[src/rtl/jtbubl_vtiming.sv]
// Purpose: parametrised video timing generator (pixel enables, H/V counters, blanking, sync, render line).
// Latency: flags and counters update on the pxl_cen edge; LHBL_dly/LVBL_dly lag LHBL/LVBL by BLK_DLY pixels.
// Backpressure: none, free-running timing source; consumers follow the strobes.
module jtbubl_vtiming #(
    parameter int CEN_DIV  = 8,
    parameter int H_TOTAL  = 384,
    parameter int HB_START = 255,
    parameter int HB_END   = 383,
    parameter int HS_START = 288,
    parameter int HS_END   = 320,
    parameter int V_TOTAL  = 264,
    parameter int VB_START = 223,
    parameter int VB_END   = 263,
    parameter int VS_START = 232,
    parameter int VS_END   = 235,
    parameter int AHEAD    = 1,
    parameter int BLK_DLY  = 2
) (
    input  logic       clk,
    input  logic       rst,
    input  logic       flip,
    output logic       pxl2_cen,
    output logic       pxl_cen,
    output logic [8:0] hdump,
    output logic [8:0] vdump,
    output logic [8:0] vrender,
    output logic [8:0] vrender1,
    output logic       LHBL,
    output logic       LVBL,
    output logic       LHBL_dly,
    output logic       LVBL_dly,
    output logic       HS,
    output logic       VS,
    output logic       Hinit,
    output logic       Vinit
);

    localparam int CW = (CEN_DIV > 1) ? $clog2(CEN_DIV) : 1;

    localparam logic [CW-1:0] CNT_LAST = CW'(CEN_DIV - 1);
    localparam logic [CW-1:0] CNT_HALF = CW'(CEN_DIV / 2 - 1);

    localparam logic [8:0] H_LAST  = 9'(H_TOTAL - 1);
    localparam logic [8:0] HB_S    = 9'(HB_START);
    localparam logic [8:0] HB_E    = 9'(HB_END);
    localparam logic [8:0] HS_S    = 9'(HS_START);
    localparam logic [8:0] HS_E    = 9'(HS_END);
    localparam logic [8:0] V_LAST  = 9'(V_TOTAL - 1);
    localparam logic [8:0] VB_S    = 9'(VB_START);
    localparam logic [8:0] VB_E    = 9'(VB_END);
    localparam logic [8:0] VS_S    = 9'(VS_START);
    localparam logic [8:0] VS_E    = 9'(VS_END);

    // Render arithmetic is done at 10 bits so vdump+1+AHEAD never overflows before the wrap.
    localparam logic [9:0] V_TOT10 = 10'(V_TOTAL);
    localparam logic [9:0] VB_S10  = 10'(VB_START);
    localparam logic [9:0] STEP10  = 10'(AHEAD + 1);

    logic [CW-1:0] cnt;
    logic [9:0]    r_sum;
    logic [9:0]    r;
    logic [9:0]    r1_sum;
    logic [9:0]    r1;
    logic [9:0]    vr_nxt;
    logic [9:0]    vr1_nxt;

    // Line/frame strobes are decoded from registered state so they coincide with the wrap edge.
    assign Hinit = pxl_cen & (hdump == H_LAST);
    assign Vinit = Hinit & (vdump == V_LAST);

    // Clock divider: registered enables, pxl_cen once per CEN_DIV clocks, pxl2_cen twice.
    always_ff @(posedge clk) begin
        if (rst) begin
            cnt      <= '0;
            pxl_cen  <= 1'b0;
            pxl2_cen <= 1'b0;
        end else begin
            cnt      <= (cnt == CNT_LAST) ? '0 : cnt + 1'b1;
            pxl_cen  <= (cnt == CNT_LAST);
            pxl2_cen <= (cnt == CNT_LAST) || (cnt == CNT_HALF);
        end
    end

    // Horizontal counter plus H blank and H sync flags, advancing one pixel per pxl_cen.
    always_ff @(posedge clk) begin
        if (rst) begin
            hdump <= '0;
            LHBL  <= 1'b1;
            HS    <= 1'b0;
        end else if (pxl_cen) begin
            hdump <= Hinit ? 9'd0 : hdump + 9'd1;
            if (hdump == HB_S) LHBL <= 1'b0;
            if (hdump == HB_E) LHBL <= 1'b1;
            if (hdump == HS_S) HS   <= 1'b1;
            if (hdump == HS_E) HS   <= 1'b0;
        end
    end

    // Look-ahead render line with optional vertical flip; lines past VB_START are never flipped.
    always_comb begin
        r_sum   = {1'b0, vdump} + STEP10;
        r       = (r_sum >= V_TOT10) ? r_sum - V_TOT10 : r_sum;
        r1_sum  = r + 10'd1;
        r1      = (r1_sum >= V_TOT10) ? r1_sum - V_TOT10 : r1_sum;
        vr_nxt  = (flip && (r <= VB_S10))  ? VB_S10 - r  : r;
        vr1_nxt = (flip && (r1 <= VB_S10)) ? VB_S10 - r1 : r1;
    end

    // Vertical counter, V blank/sync and render lines, advancing once per line at Hinit.
    always_ff @(posedge clk) begin
        if (rst) begin
            vdump    <= '0;
            LVBL     <= 1'b1;
            VS       <= 1'b0;
            vrender  <= 9'(AHEAD);
            vrender1 <= 9'(AHEAD + 1);
        end else if (Hinit) begin
            vdump    <= Vinit ? 9'd0 : vdump + 9'd1;
            if (vdump == VB_S) LVBL <= 1'b0;
            if (vdump == VB_E) LVBL <= 1'b1;
            if (vdump == VS_S) VS   <= 1'b1;
            if (vdump == VS_E) VS   <= 1'b0;
            vrender  <= vr_nxt[8:0];
            vrender1 <= vr1_nxt[8:0];
        end
    end

    generate
        if (BLK_DLY == 0) begin : g_no_dly
            assign LHBL_dly = LHBL;
            assign LVBL_dly = LVBL;
        end else begin : g_dly
            logic [BLK_DLY-1:0] hb_sr;
            logic [BLK_DLY-1:0] vb_sr;

            // Blanking delay line for the colour mixer, one stage per pxl_cen, idles as "not blanking".
            always_ff @(posedge clk) begin
                if (rst) begin
                    hb_sr <= '1;
                    vb_sr <= '1;
                end else if (pxl_cen) begin
                    hb_sr[0] <= LHBL;
                    vb_sr[0] <= LVBL;
                    for (int i = 1; i < BLK_DLY; i++) begin
                        hb_sr[i] <= hb_sr[i-1];
                        vb_sr[i] <= vb_sr[i-1];
                    end
                end
            end

            assign LHBL_dly = hb_sr[BLK_DLY-1];
            assign LVBL_dly = vb_sr[BLK_DLY-1];
        end
    endgenerate

endmodule

[config.mk]
export PLATFORM = ihp-sg13g2
export DESIGN_NAME = jtbubl_vtiming
export DESIGN_NICKNAME = d
export VERILOG_FILES = /design/src/rtl/jtbubl_vtiming.sv
export SDC_FILE = /design/constraint.sdc
export NUM_CORES = 1
export LEC_CHECK = 0
export BUFFER_PORTS_ARGS = -buffer_cell sg13g2_buf_2
export CAP_MARGIN = 20
export CORE_UTILIZATION = 50
export CTS_CLUSTER_DIAMETER = 200
export DETAILED_ROUTE_END_ITERATION = 6
export PLACE_DENSITY = 0.83
export SKIP_LAST_GASP = 1
export SLEW_MARGIN = 0
export SYNTH_ARGS = -nofsm -noshare
export SYNTH_HDL_FRONTEND = slang
export SYNTH_SLANG_ARGS = --single-unit
[constraint.sdc]
create_clock -name clk -period 2.35 [get_ports clk]
set_input_delay 0.235 -clock clk [delete_from_list [all_inputs] [get_ports clk]]
set_output_delay 0.235 -clock clk [all_outputs]
set_load 0.01 [all_outputs]
[ihp-sg13g2_excerpts/config.mk]
# From ihp-sg13g2/config.mk (excerpt)
# The design's config.mk overrides what is set with ?=.
export DONT_USE_CELLS += \
sg13g2_lgcp_1 \
sg13g2_sighold \
sg13g2_slgcp_1 \
sg13g2_dfrbp_2
export CORE_MARGIN ?= 17.5
export PLACE_DENSITY ?= 0.65
export MIN_ROUTING_LAYER    ?= Metal2
export MAX_ROUTING_LAYER    ?= Metal5
[ihp-sg13g2_excerpts/tech.lef]
# From ihp-sg13g2/lef/sg13g2_tech.lef (excerpt)
LAYER Metal1
  TYPE ROUTING ;
  DIRECTION HORIZONTAL ;
  PITCH 0.42 ;
  WIDTH 0.16 ;
END Metal1
LAYER Metal2
  TYPE ROUTING ;
  DIRECTION VERTICAL ;
  PITCH 0.48 ;
  WIDTH 0.20 ;
END Metal2
LAYER Metal3
  TYPE ROUTING ;
  DIRECTION HORIZONTAL ;
  PITCH 0.42 ;
  WIDTH 0.20 ;
END Metal3
LAYER Metal4
  TYPE ROUTING ;
  DIRECTION VERTICAL ;
  PITCH 0.48 ;
  WIDTH 0.20 ;
END Metal4
LAYER Metal5
  TYPE ROUTING ;
  DIRECTION HORIZONTAL ;
  PITCH 0.42 ;
  WIDTH 0.20 ;
END Metal5
# From ihp-sg13g2/lef/sg13g2_stdcell.lef (excerpt)
SITE CoreSite
  CLASS CORE ;
  SIZE 0.48 BY 3.78 ;
END CoreSite
[ihp-sg13g2_excerpts/setRC.tcl]
# From ihp-sg13g2/setRC.tcl (excerpt)
# Resistance in kohm and capacitance in pF, per um of wire. Final timing uses extracted values instead.
set_layer_rc -layer Metal2 -resistance 2.53519E-03 -capacitance 1.69121E-04
set_layer_rc -layer Metal3 -resistance 1.54329E-03 -capacitance 1.82832E-04
set_layer_rc -layer Metal4 -resistance 6.31424E-04 -capacitance 1.66454E-04
set_layer_rc -layer Metal5 -resistance 6.84051E-04 -capacitance 8.57431E-05
set_wire_rc -signal -resistance 2.07259E-03 -capacitance 1.73072E-04
set_wire_rc -clock -resistance 2.48603E-03 -capacitance 1.44812E-04
[ihp-sg13g2_excerpts/cells.lib]
/* Parts of the Liberty data used for synthesis and timing (excerpt, values as in the source). It
   holds, for a selection of cell families, the type with the most instances after synthesis (run
   1). It also covers part of the worst setup path after layout (run 1). Some of that path's arcs
   have their delay table, in full. The other tables are samples, cut to their first index points.
   Other cells, attributes and tables are omitted. */
/* ihp-sg13g2/lib/sg13g2_stdcell_typ_1p20V_25C.lib */
library (sg13g2_stdcell_typ_1p20V_25C) {
  delay_model : table_lookup;
  capacitive_load_unit (1,pf);
  leakage_power_unit : "1pW";
  time_unit : "1ns";
  voltage_unit : "1V";
  input_threshold_pct_fall : 50;
  input_threshold_pct_rise : 50;
  nom_temperature : 25;
  nom_voltage : 1.2;
  output_threshold_pct_fall : 50;
  output_threshold_pct_rise : 50;
  slew_lower_threshold_pct_fall : 20;
  slew_lower_threshold_pct_rise : 20;
  slew_upper_threshold_pct_fall : 80;
  slew_upper_threshold_pct_rise : 80;
  operating_conditions (sg13g2_stdcell_typ_1p20V_25C) {
    process : 1;
    temperature : 25;
    voltage : 1.2;
  }
  lu_table_template (TIMING_DELAY_7x7ds1) {
    variable_1 : input_net_transition;
    variable_2 : total_output_net_capacitance;
  }
  power_lut_template (passive_POWER_7x1ds1) {
    variable_1 : input_transition_time;
  }
  cell (sg13g2_a21oi_1) {
    area : 9.072;
    cell_leakage_power : 114.477;
    pin (Y) {
      direction : "output";
      function : "!((A1*A2)+B1)";
    }
    pin (A1) {
      direction : "input";
      capacitance : 0.00301392;
    }
    pin (A2) {
      direction : "input";
      capacitance : 0.00304949;
    }
    pin (B1) {
      direction : "input";
      capacitance : 0.00287829;
    }
  }
  cell (sg13g2_and3_1) {
    area : 12.7008;
    pin (X) {
      direction : "output";
      function : "(A*B*C)";
      timing () {
        related_pin : "B";
        timing_sense : positive_unate;
        timing_type : combinational;
        cell_rise (TIMING_DELAY_7x7ds1) {
          index_1 ("0.0186, 0.0966, 0.174, 0.3294, 0.6408, 1.263, 2.5074");
          index_2 ("0.001, 0.0234, 0.039, 0.0648, 0.108, 0.18, 0.3");
          values ( \
            "0.0991048, 0.174572, 0.218677, 0.290269, 0.409874, 0.608918, 0.940411", \
            "0.129781, 0.205969, 0.250111, 0.321909, 0.441341, 0.640349, 0.971786", \
            "0.152556, 0.230409, 0.27465, 0.346648, 0.466386, 0.665333, 0.997062", \
            "0.186527, 0.267492, 0.311633, 0.383739, 0.503387, 0.701837, 1.03332", \
            "0.234867, 0.322889, 0.367178, 0.438386, 0.558913, 0.758174, 1.09012", \
            "0.300565, 0.402416, 0.448567, 0.520572, 0.640538, 0.838875, 1.17102", \
            "0.391261, 0.51569, 0.567002, 0.641074, 0.761564, 0.960369, 1.2917" \
          );
        }
      }
    }
    pin (A) {
      direction : "input";
      capacitance : 0.00253572;
    }
    pin (B) {
      direction : "input";
      capacitance : 0.00251441;
    }
    pin (C) {
      direction : "input";
      capacitance : 0.00252248;
    }
  }
  cell (sg13g2_dfrbpq_1) {
    area : 48.9888;
    cell_leakage_power : 510.516;
    pin (Q) {
      direction : "output";
      function : "IQ";
    }
    pin (CLK) {
      direction : "input";
      capacitance : 0.00276968;
      internal_power () {
        rise_power (passive_POWER_7x1ds1) {
          index_1 ("0.0186, 0.0966");
          values ( \
            "0.0110468, 0.0106605" \
          );
        }
      }
    }
    pin (D) {
      direction : "input";
      capacitance : 0.00141962;
    }
    pin (RESET_B) {
      direction : "input";
      capacitance : 0.00508666;
    }
    ff (IQ,IQN) {
      clear : "RESET_B'";
      clocked_on : "CLK";
      next_state : "D";
    }
  }
  cell (sg13g2_inv_1) {
    area : 5.4432;
    pin (Y) {
      direction : "output";
      function : "!(A)";
      timing () {
        related_pin : "A";
        timing_sense : negative_unate;
        timing_type : combinational;
        cell_rise (TIMING_DELAY_7x7ds1) {
          index_1 ("0.0186, 0.0966, 0.174, 0.3294, 0.6408, 1.263, 2.5074");
          index_2 ("0.001, 0.0234, 0.039, 0.0648, 0.108, 0.18, 0.3");
          values ( \
            "0.0205647, 0.0848969, 0.128137, 0.199515, 0.318905, 0.518173, 0.849492", \
            "0.0398334, 0.127379, 0.172342, 0.243951, 0.363448, 0.563548, 0.894211", \
            "0.0494593, 0.16103, 0.211237, 0.285953, 0.405855, 0.604919, 0.93662", \
            "0.06145, 0.213087, 0.276414, 0.363301, 0.491278, 0.693125, 1.02497", \
            "0.0755205, 0.288689, 0.374069, 0.487653, 0.64212, 0.86334, 1.20383", \
            "0.0904964, 0.386189, 0.508826, 0.663145, 0.869187, 1.1435, 1.52963", \
            "0.103076, 0.507299, 0.680755, 0.904929, 1.19043, 1.56201, 2.05537" \
          );
        }
      }
    }
    pin (A) {
      direction : "input";
      capacitance : 0.00286745;
    }
  }
  cell (sg13g2_nand2_1) {
    area : 7.2576;
    cell_leakage_power : 81.2456;
    pin (Y) {
      direction : "output";
      function : "!(A*B)";
    }
    pin (A) {
      direction : "input";
      capacitance : 0.00288593;
    }
    pin (B) {
      direction : "input";
      capacitance : 0.00297812;
    }
  }
  cell (sg13g2_nor2_1) {
    area : 7.2576;
    cell_leakage_power : 82.9235;
    pin (Y) {
      direction : "output";
      function : "!(A+B)";
    }
    pin (A) {
      direction : "input";
      capacitance : 0.00304068;
    }
    pin (B) {
      direction : "input";
      capacitance : 0.00291906;
    }
  }
  cell (sg13g2_nor3_2) {
    area : 16.3296;
    pin (Y) {
      direction : "output";
      function : "!(A+B+C)";
      timing () {
        related_pin : "C";
        timing_sense : negative_unate;
        timing_type : combinational;
        cell_rise (TIMING_DELAY_7x7ds1) {
          index_1 ("0.0186, 0.0966, 0.174, 0.3294, 0.6408, 1.263, 2.5074");
          index_2 ("0.001, 0.0468, 0.078, 0.1296, 0.216, 0.36, 0.6");
          values ( \
            "0.0462979, 0.253526, 0.390759, 0.617562, 0.997037, 1.62928, 2.68308", \
            "0.0695274, 0.282839, 0.420789, 0.648393, 1.02916, 1.66096, 2.71514", \
            "0.0837911, 0.313448, 0.451341, 0.678827, 1.05892, 1.69223, 2.74592", \
            "0.103388, 0.372808, 0.514885, 0.74282, 1.1224, 1.75539, 2.80949", \
            "0.131708, 0.469908, 0.631673, 0.872589, 1.25616, 1.88833, 2.94145", \
            "0.171893, 0.606864, 0.806901, 1.08925, 1.50625, 2.1514, 3.20189", \
            "0.229713, 0.794729, 1.05377, 1.40776, 1.91268, 2.63493, 3.73142" \
          );
        }
      }
    }
    pin (A) {
      direction : "input";
      capacitance : 0.00575969;
    }
    pin (B) {
      direction : "input";
      capacitance : 0.0057518;
    }
    pin (C) {
      direction : "input";
      capacitance : 0.00557185;
    }
  }
  cell (sg13g2_o21ai_1) {
    area : 9.072;
    cell_leakage_power : 126.64;
    pin (Y) {
      direction : "output";
      function : "!((A1+A2)*B1)";
    }
    pin (A1) {
      direction : "input";
      capacitance : 0.00337155;
    }
    pin (A2) {
      direction : "input";
      capacitance : 0.0033406;
    }
    pin (B1) {
      direction : "input";
      capacitance : 0.00320963;
    }
  }
}
## Word-level counts from Yosys, hierarchy flattened

Cells that the tools add are included.

- Register bits after elaboration: 49
- Latch bits: 0
- Bits in writable memories: 0
- Bits in read-only memories: 0
- Memories kept: 0

- $add $sub $neg: 9
- Multiply operators: 0
- Divide/modulo/power cells: 0
- Order comparisons: 4
- Eq/ne operators: 10
- Shift-type cells: 0
- Muxes and demuxes: 14
- Bitwise gates (word level): 2
- Reduce and logical (&&, ||, !) cells: 12

Operators with widths:

| operator | number |
|---|---|
| $eq A9 B8 Y1 const B | 4 |
| $eq A9 B9 Y1 const B | 4 |
| $mux W9 | 4 |
| $ge A10 B9 Y1 const B | 2 |
| $le A10 B8 Y1 const B | 2 |
| $mux W10 | 2 |
| $sub A10 B9 Y10 const B | 2 |
| $add A9 B1 Y9 const B | 2 |
| $sub A8 B9 Y9 const A | 2 |
| $add A10 B1 Y10 const B | 1 |
| $add A9 B2 Y10 const B | 1 |
| $mux W1 | 8 |
| $reduce_and A2 Y1 | 4 |
| $reduce_bool A2 Y1 | 4 |
| $add A3 B1 Y3 const B | 1 |
| $eq A3 B2 Y1 const B | 1 |
| $eq A3 B3 Y1 const B | 1 |
| $and A1 B1 Y1 | 2 |
| $logic_and A1 B1 Y1 | 2 |
| $reduce_or A2 Y1 | 1 |
| $logic_or A1 B1 Y1 | 1 |

## Logic depth before layout (Yosys ltp)

Gate-level depths: netlist (run 1).

- Word-level depth: 9
- Depth in mapped cells: 11

## Worst setup path before layout (run 1)

No wires, ideal clock.

- Kind: register -> register
- Start: register vdump[1]
- End: register vrender1[1]
- Arrival time: 1.484 ns
- Setup slack: 0.728 ns
- Cell stages (with the launch flop): 11
- Buffers on the path: 2
- Period minus slack after synthesis: 1.622 ns
- Path through: dfrbpq_1 buf_2 and2_1 buf_1 nor4_1 mux2_1 mux2_1 nor4_2 or3_1 o21ai_1 a221oi_1

- Longest elaborated chain between the ends: 9

RTL lines:

| item | RTL line | text |
|---|---|---|
| start, declared | 25 | `output logic [8:0] vdump,` |
| start signal, assigned | 118 | `vdump <= Vinit ? 9'd0 : vdump + 9'd1;` |
| $add A9 B2 Y10 (*) | 101 | `r_sum = {1'b0, vdump} + STEP10;` |
| $sub A10 B9 Y10 or $ge A10 B9 Y1 (tied branches) | 102 | `r = (r_sum >= V_TOT10) ? r_sum - V_TOT10 : r_sum;` |
| $mux W10 (*) | 102 |  |
| $add A10 B1 Y10 (*) | 103 | `r1_sum = r + 10'd1;` |
| $sub A10 B9 Y10 or $ge A10 B9 Y1 (tied branches) | 104 | `r1 = (r1_sum >= V_TOT10) ? r1_sum - V_TOT10 : r1_sum;` |
| $mux W10 (*) | 104 |  |
| $le A10 B8 Y1 | 106 | `vr1_nxt = (flip && (r1 <= VB_S10)) ? VB_S10 - r1 : r1;` |
| $logic_and A1 B1 Y1 | 106 |  |
| $mux W9 (*) | 106 |  |
| end signal, assigned | 116 | `vrender1 <= 9'(AHEAD + 1);` |
| end signal, assigned | 124 | `vrender1 <= vr1_nxt[8:0];` |
| end, declared | 27 | `output logic [8:0] vrender1,` |

Every way passes the cells marked *; elsewhere a longest branch is shown, timed or not.
A chain may end at the register's enable or synchronous reset.

## Final worst setup path (run 1)

- Start: register hdump[1]
- End: output Vinit

- Longest elaborated chain between the ends: 3

RTL lines:

| item | RTL line | text |
|---|---|---|
| start, declared | 24 | `output logic [8:0] hdump,` |
| start signal, assigned | 91 | `hdump <= Hinit ? 9'd0 : hdump + 9'd1;` |
| $eq A9 B9 Y1 | 68 | `assign Hinit = pxl_cen & (hdump == H_LAST);` |
| $and A1 B1 Y1 | 68 |  |
| $and A1 B1 Y1 | 69 | `assign Vinit = Hinit & (vdump == V_LAST);` |
| end, declared | 35 | `output logic Vinit` |

No other way between the ends.

## Cells and area after synthesis (run 1), for the excerpt's cell types

Instances and area:

| library cell | number | total area (um^2) |
|---|---|---|
| dfrbpq_1 | 49 | 2400.5 |
| nand2_1 | 42 | 304.8 |
| nor2_1 | 39 | 283.0 |
| o21ai_1 | 30 | 272.2 |
| a21oi_1 | 29 | 263.1 |
| inv_1 | 16 | 87.1 |
| and3_1 | 6 | 76.2 |
| nor3_2 | 2 | 32.7 |
| other types (27) | 139 | 1605.7 |
| all cells | 352 | 5325.2 |

## Worst setup path after layout (run 1), arc by arc

Extracted parasitics: loads include the wires, and delays are computed at the effective capacitance, not at the whole load.

- Kind: register -> output
- Launch clock arrival: 0.2358 ns

Arcs:

| library cell | pins | edges | wire delay to the input (ns) | input transition (ns) | fanout | load (pF) | cell delay (ns) |
|---|---|---|---|---|---|---|---|
| dfrbpq_1 | CLK->Q | rise->rise | 0.0000 | 0.0513 | 5 | 0.0258 | 0.2441 |
| and4_1 | C->X | rise->rise | 0.0001 | 0.1105 | 4 | 0.0234 | 0.2514 |
| nand4_1 | B->Y | rise->fall | 0.0002 | 0.1137 | 1 | 0.0047 | 0.1323 |
| buf_2 | A->X | fall->fall | 0.0000 | 0.1031 | 4 | 0.0204 | 0.1259 |
| nor3_2 | C->Y | fall->rise | 0.0003 | 0.0448 | 3 | 0.0156 | 0.1209 |
| nand2_1 | B->Y | rise->fall | 0.0001 | 0.1349 | 5 | 0.0292 | 0.2048 |
| inv_1 | A->Y | fall->rise | 0.0006 | 0.1784 | 8 | 0.0345 | 0.1982 |
| and3_1 | B->X | rise->rise | 0.0003 | 0.1661 | 3 | 0.0137 | 0.1944 |
| and2_1 | B->X | rise->rise | 0.0001 | 0.0746 | 2 | 0.0080 | 0.1148 |
| buf_2 | A->X | rise->rise | 0.0000 | 0.0482 | 1 | 0.0133 | 0.0891 |

- Arrival time: 1.9135 ns
- Required time: 2.1150 ns
- Setup slack: 0.2015 ns

==> impl_metrics.env, run 1 <==
export IMPL_synth_mux_area_share_pct=1.70
export IMPL_antenna_found_initial=0
export IMPL_final_setup_viol_count=0
export IMPL_drt_iter0_drc=248
export IMPL_fin_util_pct=62.4
export IMPL_powerDensity_mw_per_mm2=239
export IMPL_diodes=0
export IMPL_synthSimpleGateAreaFrac_pct=28.9
export IMPL_peakVddDrop_mv=5.04
export IMPL_cts_setup_buffers=0
export IMPL_route_detailed_drc=0
export IMPL_yosys_warnings=1
export IMPL_synth_top_cell_by_area="dfrbpq_1"
export IMPL_num_rows=26
export IMPL_fmax_ghz=0.465
export IMPL_coreArea_mm2=0.0101
export IMPL_drt_wirelength_per_cell_um=22.5
export IMPL_cts_resized=0
export IMPL_grt_pass1_vias=2722
export IMPL_p_total_mw=1.50
export IMPL_synth_seq_cells=49
export IMPL_initial_core_util_pct=52.7
export IMPL_rsz0062_at_grt="no"
export IMPL_routabilityCongestion=0.479
export IMPL_ctsHoldBuffers=0
export IMPL_hold_viol_final=0
export IMPL_finalSetupTns_ns=0
export IMPL_startpoint="hdump[1]"
export IMPL_htreeDepth=3
export IMPL_ys_flop_type="dfrbpq_1"
export IMPL_layoutNonFillerInstCount=471
export IMPL_holdCritStartpoint="rst"
export IMPL_max_cap_viol_count=0
export IMPL_areaGrowthSynthToFinish_pct=18.3
export IMPL_dieArea_mm2=0.0191
export IMPL_io_buffers=48
export IMPL_crit_type="register to output port"
export IMPL_clkTransAtPathRegs_ns=0.05
export IMPL_ant_nets=0
export IMPL_routed_via_density=5.84
export IMPL_vias=2751
export IMPL_r2r_start="vdump[6]"
export IMPL_ys_seq_area_share_pct=45.1
export IMPL_fill_cells=545
export IMPL_hp_class="input pin to register"
export IMPL_syn_inst=352
export IMPL_timing_final_crit_period_ns=2.15
export IMPL_hold_ws_ns=0.165
export IMPL_drt_pass1_iterations=4
export IMPL_die_h_um=138
export IMPL_worstPathRequired_ns=2.12
export IMPL_track_usage_pct=7.78
export IMPL_drv_fanout=0
export IMPL_arrival_ns=1.91
export IMPL_cts_tree="done"
export IMPL_netlist_top_cells_count="dfrbpq_1 (49), nand2_1 (42), nor2_1 (39)"
export IMPL_yosysMostFrequentCell="dfrbpq_1"
export IMPL_die_w_um=138
export IMPL_grt_max_degree=9
export IMPL_skew_ns=0.00974
export IMPL_crit_path_end_kind="output port"
export IMPL_tightest_slew_ns=0.391
export IMPL_yosys_cell_types_count=35
export IMPL_final_layout_size_suffix_gt1_share_pct=14.2
export IMPL_synth_compound_area_share_pct=11.8
export IMPL_synth_comb_area_leader="simple AND/OR/NAND/NOR gates"
export IMPL_finalCritPeriodShare_pct=91.4
export IMPL_hpwl_um=8250
export IMPL_grt_pass1_wl_um=17100
export IMPL_n_tap_cell=0
export IMPL_insertion_delay_ns=0.24
export IMPL_clock_sinks=49
export IMPL_finalWirelength_um=10600
export IMPL_slew_headroom_pct=84.4
export IMPL_placed_cells=452
export IMPL_cts_buffers=9
export IMPL_synth_avg_cell_area_um2=15.1
export IMPL_outcome="completed"
export IMPL_cts_buffer_depth=2
export IMPL_gr_total_overflow=0
export IMPL_synth_xor_xnor_area_share_pct=7.36
export IMPL_synth_area_leaders="dfrbpq_1 (45%), nand2_1 (5.7%), nor2_1 (5.3%)"
export IMPL_slew_violations=0
export IMPL_p_leak_nw=261
export IMPL_cts_root_buf="buf_4"
export IMPL_ios=49
export IMPL_synth_area_mm2=0.00533
export IMPL_crit_path_start_kind="register"
export IMPL_yosys_area_top_type_share_pct=45.1
export IMPL_path_max_fanout=8
export IMPL_layout_nets=469
==> routing by layer <==
layer / vias to the layer above / share of wire (%) / GRT usage [%] / wire, µm
Metal1: 1426 / - / - / -
Metal2: 1205 / 52 / 21.1 / 5520
Metal3: 116 / 41 / 11.1 / 4390
Metal4: 4 / 6.1 / 0.146 / 647
Metal5: - / 0.42 / 0 / 45
==> final timing paths <==
| check | slack (ns) | depth (start not counted) | end |
|---|---|---|---|
| min | 0.17 | 2 | cnt[2] |
| min reg2reg | 0.28 | 1 | cnt[0] |
| max reg2reg | 0.38 | 9 | vrender1[3] |
| max | 0.20 | 9 | Vinit |
==> worst max-delay path: stages (launching register included) <==
cell and delay, ns:
dfrbpq_1 0.24, and4_1 0.25, nand4_1 0.13, buf_2 0.13
nor3_2 0.12, nand2_1 0.20, inv_1 0.20, and3_1 0.19
and2_1 0.11, buf_2 0.09
==> flip-flops by register name, indices dropped and copies added, names as in the netlist <==
name	flops
hdump	9
vdump	9
pxl_cen	1
vrender	9
vrender1	9
LHBL	1
LVBL	1
VS	1
pxl2_cen	1
g_dly.vb_sr	2
cnt	3
g_dly.hb_sr	2
HS	1
==> report_power, final <==
| group | internal [mW] | switching, mW |
|---|---|---|
| logic | 0.0126 | 0.0293 |
| clock network | 0.150 | 0.197 |
| registers | 1.11 | 0.00264 |
==> cells in the final DEF (no fill, tap or decap), types with 6 or more instances in the layout <==
cell / count
nor3_1: 10
buf_1: 26
o21ai_1: 30
dfrbpq_1: 49
buf_4: 9
xnor2_1: 19
a21oi_1: 29
and2_1: 11
inv_1: 23
tiehi: 49
nand3_1: 18
nand2_1: 42
buf_2: 49
xor2_1: 8
nand2b_1: 6
and3_1: 6
nor2_1: 39
==> cell families after synthesis <==
group	count (synthesis)
other	1
buffers and inverters	36
muxes	5
xor gates and xnor gates	27
and+or+nand+nor	168
DFF	49
AOI/OAI and AO/OA	66
==> cell type report <==
| type | count | area (µm²) | area share [%] |
|---|---|---|---|
| Multi-Input combinational cell | 266 | 2650 | 42.1 |
| Sequential cell | 49 | 2400 | 38.1 |
| Timing Repair Buffer | 75 | 633 | 10.1 |
| Tie cell | 49 | 356 | 5.65 |
| Clock buffer | 9 | 131 | 2.07 |
| Inverter | 16 | 87.1 | 1.38 |
| Clock inverter | 7 | 38.1 | 0.605 |
==> per-stage QoR <==
step	area (µm²)	setup slack, ns
after detailed placement	6110	0.347
final	6300	0.202
after floorplan	5670	0.728
after CTS	6270	0.0556
after global placement	6110	0.481
after global routing	6300	0.0493
Note: power is estimated with default switching activity, not from simulation.
==> run 2: changes to the inputs <==
- CORE_UTILIZATION: 50 -> 62
- PLACE_DENSITY: 0.83 -> 0.95
==> impl_metrics.env, run 2 (synthesis gave the netlist of run 1 again) <==
export IMPL_routabilityCongestion=0.483
export IMPL_ant_nets=0
export IMPL_wl_metal4_um=768
export IMPL_p_leak_nw=161
export IMPL_design_area_mm2=0.00628
export IMPL_r2r_cells=8
export IMPL_clock_sinks=49
export IMPL_grt_pass1_vias=2684
export IMPL_ctsHoldBuffers=0
export IMPL_drv_fanout=0
export IMPL_clockPowerShare_pct=22.4
export IMPL_finalSetupTns_ns=0
export IMPL_final_cell_mix="dfrbpq_1 (49), tiehi (49), buf_2 (48), nand2_1 (42), nor2_1 (39)"
export IMPL_internal_power_mw=1.27
export IMPL_clkTransAtPathRegs_ns=0.05
export IMPL_route_detailed_drc=0
export IMPL_place_ws_ns=0.438
export IMPL_dpl_cell_area_mm2=0.00611
export IMPL_r2r_start="vdump[4]"
export IMPL_wl_metal3_um=4210
export IMPL_timing_final_crit_period_ns=2.07
export IMPL_hp_class="input pin to register"
export IMPL_max_cap_viol_count=0
export IMPL_grt_max_degree=9
export IMPL_fill_cells=388
export IMPL_multiInputGateArea_mm2=0.00265
export IMPL_timing_rr_end="vrender1[0]"
export IMPL_gr_total_overflow=0
export IMPL_cts_buffer_depth=2
export IMPL_startpoint="hdump[1]"
export IMPL_rsz0062_at_grt="no"
export IMPL_layoutNonFillerInstCount=469
export IMPL_powerDensity_mw_per_mm2=237
export IMPL_hpwl_um=8160
export IMPL_die_h_um=128
export IMPL_skew_ns=0.0108
export IMPL_cts_buffers=9
export IMPL_crit_type="register to output port"
export IMPL_ff2ff_setup_slack_ns=0.36
export IMPL_cts_resized=0
export IMPL_coreArea_mm2=0.00836
export IMPL_drt_pass1_iterations=5
export IMPL_routed_via_density=6.09
export IMPL_layout_nets=467
export IMPL_track_usage_pct=9.26
export IMPL_fmax_ghz=0.484
export IMPL_crit_path_start_kind="register"
export IMPL_crit_path_end_kind="output port"
export IMPL_path_max_fanout=7
export IMPL_drt_wirelength_per_cell_um=22.6
export IMPL_register_area_mm2=0.00240
export IMPL_final_layout_size_suffix_gt1_share_pct=14.1
export IMPL_insertion_delay_ns=0.24
export IMPL_final_setup_viol_count=0
export IMPL_arrival_ns=1.83
export IMPL_finalWirelength_um=10600
export IMPL_die_w_um=128
export IMPL_worstPathRequired_ns=2.12
export IMPL_cts_setup_buffers=0
export IMPL_wl_metal2_um=5600
export IMPL_htreeDepth=3
export IMPL_ios=49
export IMPL_finalCritPeriodShare_pct=87.9
export IMPL_peakVddDrop_mv=2.43
export IMPL_slew_violations=0
export IMPL_dieArea_mm2=0.0163
export IMPL_p_comb_share_pct=2.9
export IMPL_initial_core_util_pct=63.7
export IMPL_outcome="completed"
export IMPL_num_rows=24
export IMPL_tightest_slew_ns=0.367
export IMPL_areaGrowthSynthToFinish_pct=18.0
export IMPL_grt_pass1_wl_um=17000
export IMPL_placed_cells=453
export IMPL_swShare_pct=14.5
export IMPL_antenna_found_initial=0
export IMPL_cts_tree="done"
export IMPL_vias=2856
export IMPL_switchingPower_mw=0.217
export IMPL_drt_iter0_drc=235
export IMPL_pwr_share_seq_pct=74.7
export IMPL_setup_ws_ns=0.285
export IMPL_slew_headroom_pct=85.4
export IMPL_hold_ws_ns=0.196
export IMPL_crit_end="Hinit"
export IMPL_cts_root_buf="buf_4"
export IMPL_io_buffers=48
export IMPL_hold_viol_final=0
export IMPL_n_tap_cell=0
export IMPL_diodes=0
[run 2: stage by stage]
| step | total power [mW] | utilization, % |
|---|---|---|
| after floorplan | 1.16 | - |
| after global placement | 1.17 | 73.1 |
| after detailed placement | 1.17 | 73.1 |
| after CTS | 1.50 | 75.1 |
| after global routing | 1.53 | 75.1 |
| final | 1.49 | 75.1 |
[run 2: how the worst min path moves through the flow]
stage                 from          to  slack [ns]  cells past startpoint
finish                 rst  vrender[6]        0.20                      2
global route           rst  vrender[6]        0.19                      2
CTS                    rst  vrender[6]        0.19                      2
detailed placement  cnt[2]     pxl_cen        0.27                      1
global placement    cnt[0]      cnt[0]        0.27                      1
floorplan           cnt[0]      cnt[0]        0.26                      1
[run 2: layout make-up]
cell class                 instances  area share, %
clock buffer                       9           2.08
clock inverter                     7          0.607
tie                               49           5.66
sequential                        49           38.2
timing repair buffer              73           9.82
inverter                          16           1.39
multi-input combinational        266           42.2
[run 2: power groups by stage]
stage          combinational [mW]  clock [mW]  sequential, mW
2_1_floorplan              0.0309           0            1.13
3_3_place_gp               0.0395           0            1.13
3_5_place_dp               0.0403           0            1.13
4_1_cts                    0.0405       0.341            1.11
5_1_grt                    0.0483       0.371            1.11
6_report                   0.0428       0.334            1.11
[run 2: worst max-delay path: stages, from the launching register on]
cell and delay [ns]:
dfrbpq_1 0.23, and4_1 0.24, nand4_1 0.13, buf_1 0.16
nor3_2 0.13, nand2_1 0.18, inv_1 0.12, buf_1 0.16
buf_1 0.14, buf_2 0.11
[run 2: metal layers]
layer   vias up  share of wire, %  track usage, %
Metal1     1425                 -               -
Metal2     1288                53            25.6
Metal3      141                40            12.5
Metal4        2               7.3           0.589
Metal5        -                 0               0
==> run 3: changes to the inputs <==
- BUFFER_PORTS_ARGS: -buffer_cell sg13g2_buf_2 -> -buffer_cell sg13g2_buf_4
- GPL_TIMING_DRIVEN: not set -> 0
- TNS_END_PERCENT: not set -> 5
==> impl_metrics.env, run 3 (synthesis gave the netlist of run 1 again) <==
export IMPL_p_leak_nw=148
export IMPL_fmax_ghz=0.421
export IMPL_final_common_cell="buf_4"
export IMPL_coreArea_mm2=0.00836
export IMPL_skew_ns=0.00822
export IMPL_timing_final_crit_period_ns=2.38
export IMPL_slew_violations=0
export IMPL_antenna_found_initial=0
export IMPL_design_area_mm2=0.00668
export IMPL_path_common_cell="buf_1"
export IMPL_io_buffers=47
export IMPL_grt_max_degree=9
export IMPL_cp_depth=10
export IMPL_fin_util_pct=79.9
export IMPL_rsz0062_at_grt="yes"
export IMPL_drt_iter0_drc=364
export IMPL_peakVddDrop_mv=1.81
export IMPL_cp_slowest_cell="and4_1"
export IMPL_holdPathStages=2
export IMPL_areaGrowthSynthToFinish_pct=25.4
export IMPL_hpwl_um=9170
export IMPL_max_cap_viol_count=0
export IMPL_drv_fanout=0
export IMPL_cts_tree="done"
export IMPL_cts_buffers=9
export IMPL_dieArea_mm2=0.0163
export IMPL_slew_headroom_pct=85.6
export IMPL_layoutNonFillerInstCount=484
export IMPL_ios=49
export IMPL_route_detailed_drc=0
export IMPL_max_stage_delay_ns=0.25
export IMPL_drt_wirelength_per_cell_um=23.5
export IMPL_grt_pass1_vias=2851
export IMPL_finalCritPeriodShare_pct=101
export IMPL_crit_path_start_kind="register"
export IMPL_crit_path_end_kind="output port"
export IMPL_cts_root_buf="buf_4"
export IMPL_gr_total_overflow=0
export IMPL_cts_buffer_depth=2
export IMPL_powerDensity_mw_per_mm2=225
export IMPL_tightest_slew_ns=0.361
export IMPL_n_tap_cell=0
export IMPL_crit_type="register to output port"
export IMPL_num_rows=24
export IMPL_track_usage_pct=10.1
export IMPL_htreeDepth=3
export IMPL_ant_nets=0
export IMPL_die_h_um=128
export IMPL_hold_viol_final=0
export IMPL_insertion_delay_ns=0.23
export IMPL_routabilityCongestion=0.483
export IMPL_crit_family="buffers and inverters"
export IMPL_worstPathRequired_ns=2.12
export IMPL_diodes=0
export IMPL_initial_core_util_pct=63.7
export IMPL_setup_ws_ns=-0.0254
export IMPL_final_setup_viol_count=2
export IMPL_clkTransAtPathRegs_ns=0.05
export IMPL_drt_pass1_iterations=4
export IMPL_vias=2916
export IMPL_outcome="finished with violations"
export IMPL_dpl_cell_area_mm2=0.00648
export IMPL_layout_nets=482
export IMPL_path_max_fanout=8
export IMPL_placed_cells=464
export IMPL_routed_via_density=6.02
export IMPL_final_cell_mix="buf_4 (57), dfrbpq_1 (49), tiehi (49), nand2_1 (42), nor2_1 (39)"
export IMPL_ctsHoldBuffers=0
export IMPL_die_w_um=128
export IMPL_path_cells="buf_8 -> buf_1 -> and4_1 -> nand4_1 -> nor3_2 -> nand2_1 -> inv_1 -> buf_1 -> buf_1 -> buf_4"
export IMPL_finalWirelength_um=11400
export IMPL_violations="negative setup slack"
export IMPL_clock_sinks=49
export IMPL_hp_class="input pin to register"
export IMPL_hold_ws_ns=0.270
export IMPL_grt_pass1_wl_um=18300
export IMPL_r2r_cells=11
export IMPL_critPathBufInv=6
export IMPL_final_layout_size_suffix_gt1_share_pct=15.1
export IMPL_arrival_ns=2.14
[run 3: cell count changes in the layout (fill, tap and decap cells not counted), sizes merged]
cell | before | now
buf | 82 | 97
[run 3: final cells by class]
class | instances | area [µm²]
inverter | 16 | 87.1
fill | 352 | 1680
multi-input combinational | 266 | 2650
tie | 49 | 356
buffer | 20 | 178
sequential | 49 | 2400
clock inverter | 7 | 38.1
clock buffer | 9 | 131
timing repair buffer | 68 | 836
[run 3: what timing repair did]
item	4_1_cts	5_1_grt
setup buffers	1	3
resized for setup	0	0
endpoints found under the setup margin	2	9
pin swaps	1	1
[run 3: worst paths after layout]
kind / end / slack [ns] / from
max reg2reg: vdump[7] / 0.24 / pxl_cen
min reg2reg: pxl_cen / 0.29 / cnt[2]
min: pxl2_cen / 0.27 / rst
max: Hinit / -0.03 / pxl_cen
[run 3: metrics by stage]
step	worst slack [ns]	power, mW	setup TNS, ns
after CTS	0.00346	1.51	0
after floorplan	0.728	1.16	0
after detailed placement	0.0857	1.17	0
after global routing	-0.145	1.55	-0.265
after global placement	0.357	1.17	0
final	-0.0254	1.50	-0.0456
[run 3: power breakdown]
part / internal [mW] / switching, mW
sequential: 1.11 / 0.00299
combinational: 0.0145 / 0.0318
clock: 0.150 / 0.192
[run 3: layer usage]
| metal | track usage (%) | wire length, µm |
|---|---|---|
| Metal5 | 0 | 15 |
| Metal4 | 1.06 | 890 |
| Metal2 | 27.3 | 5940 |
| Metal3 | 13.7 | 4520 |
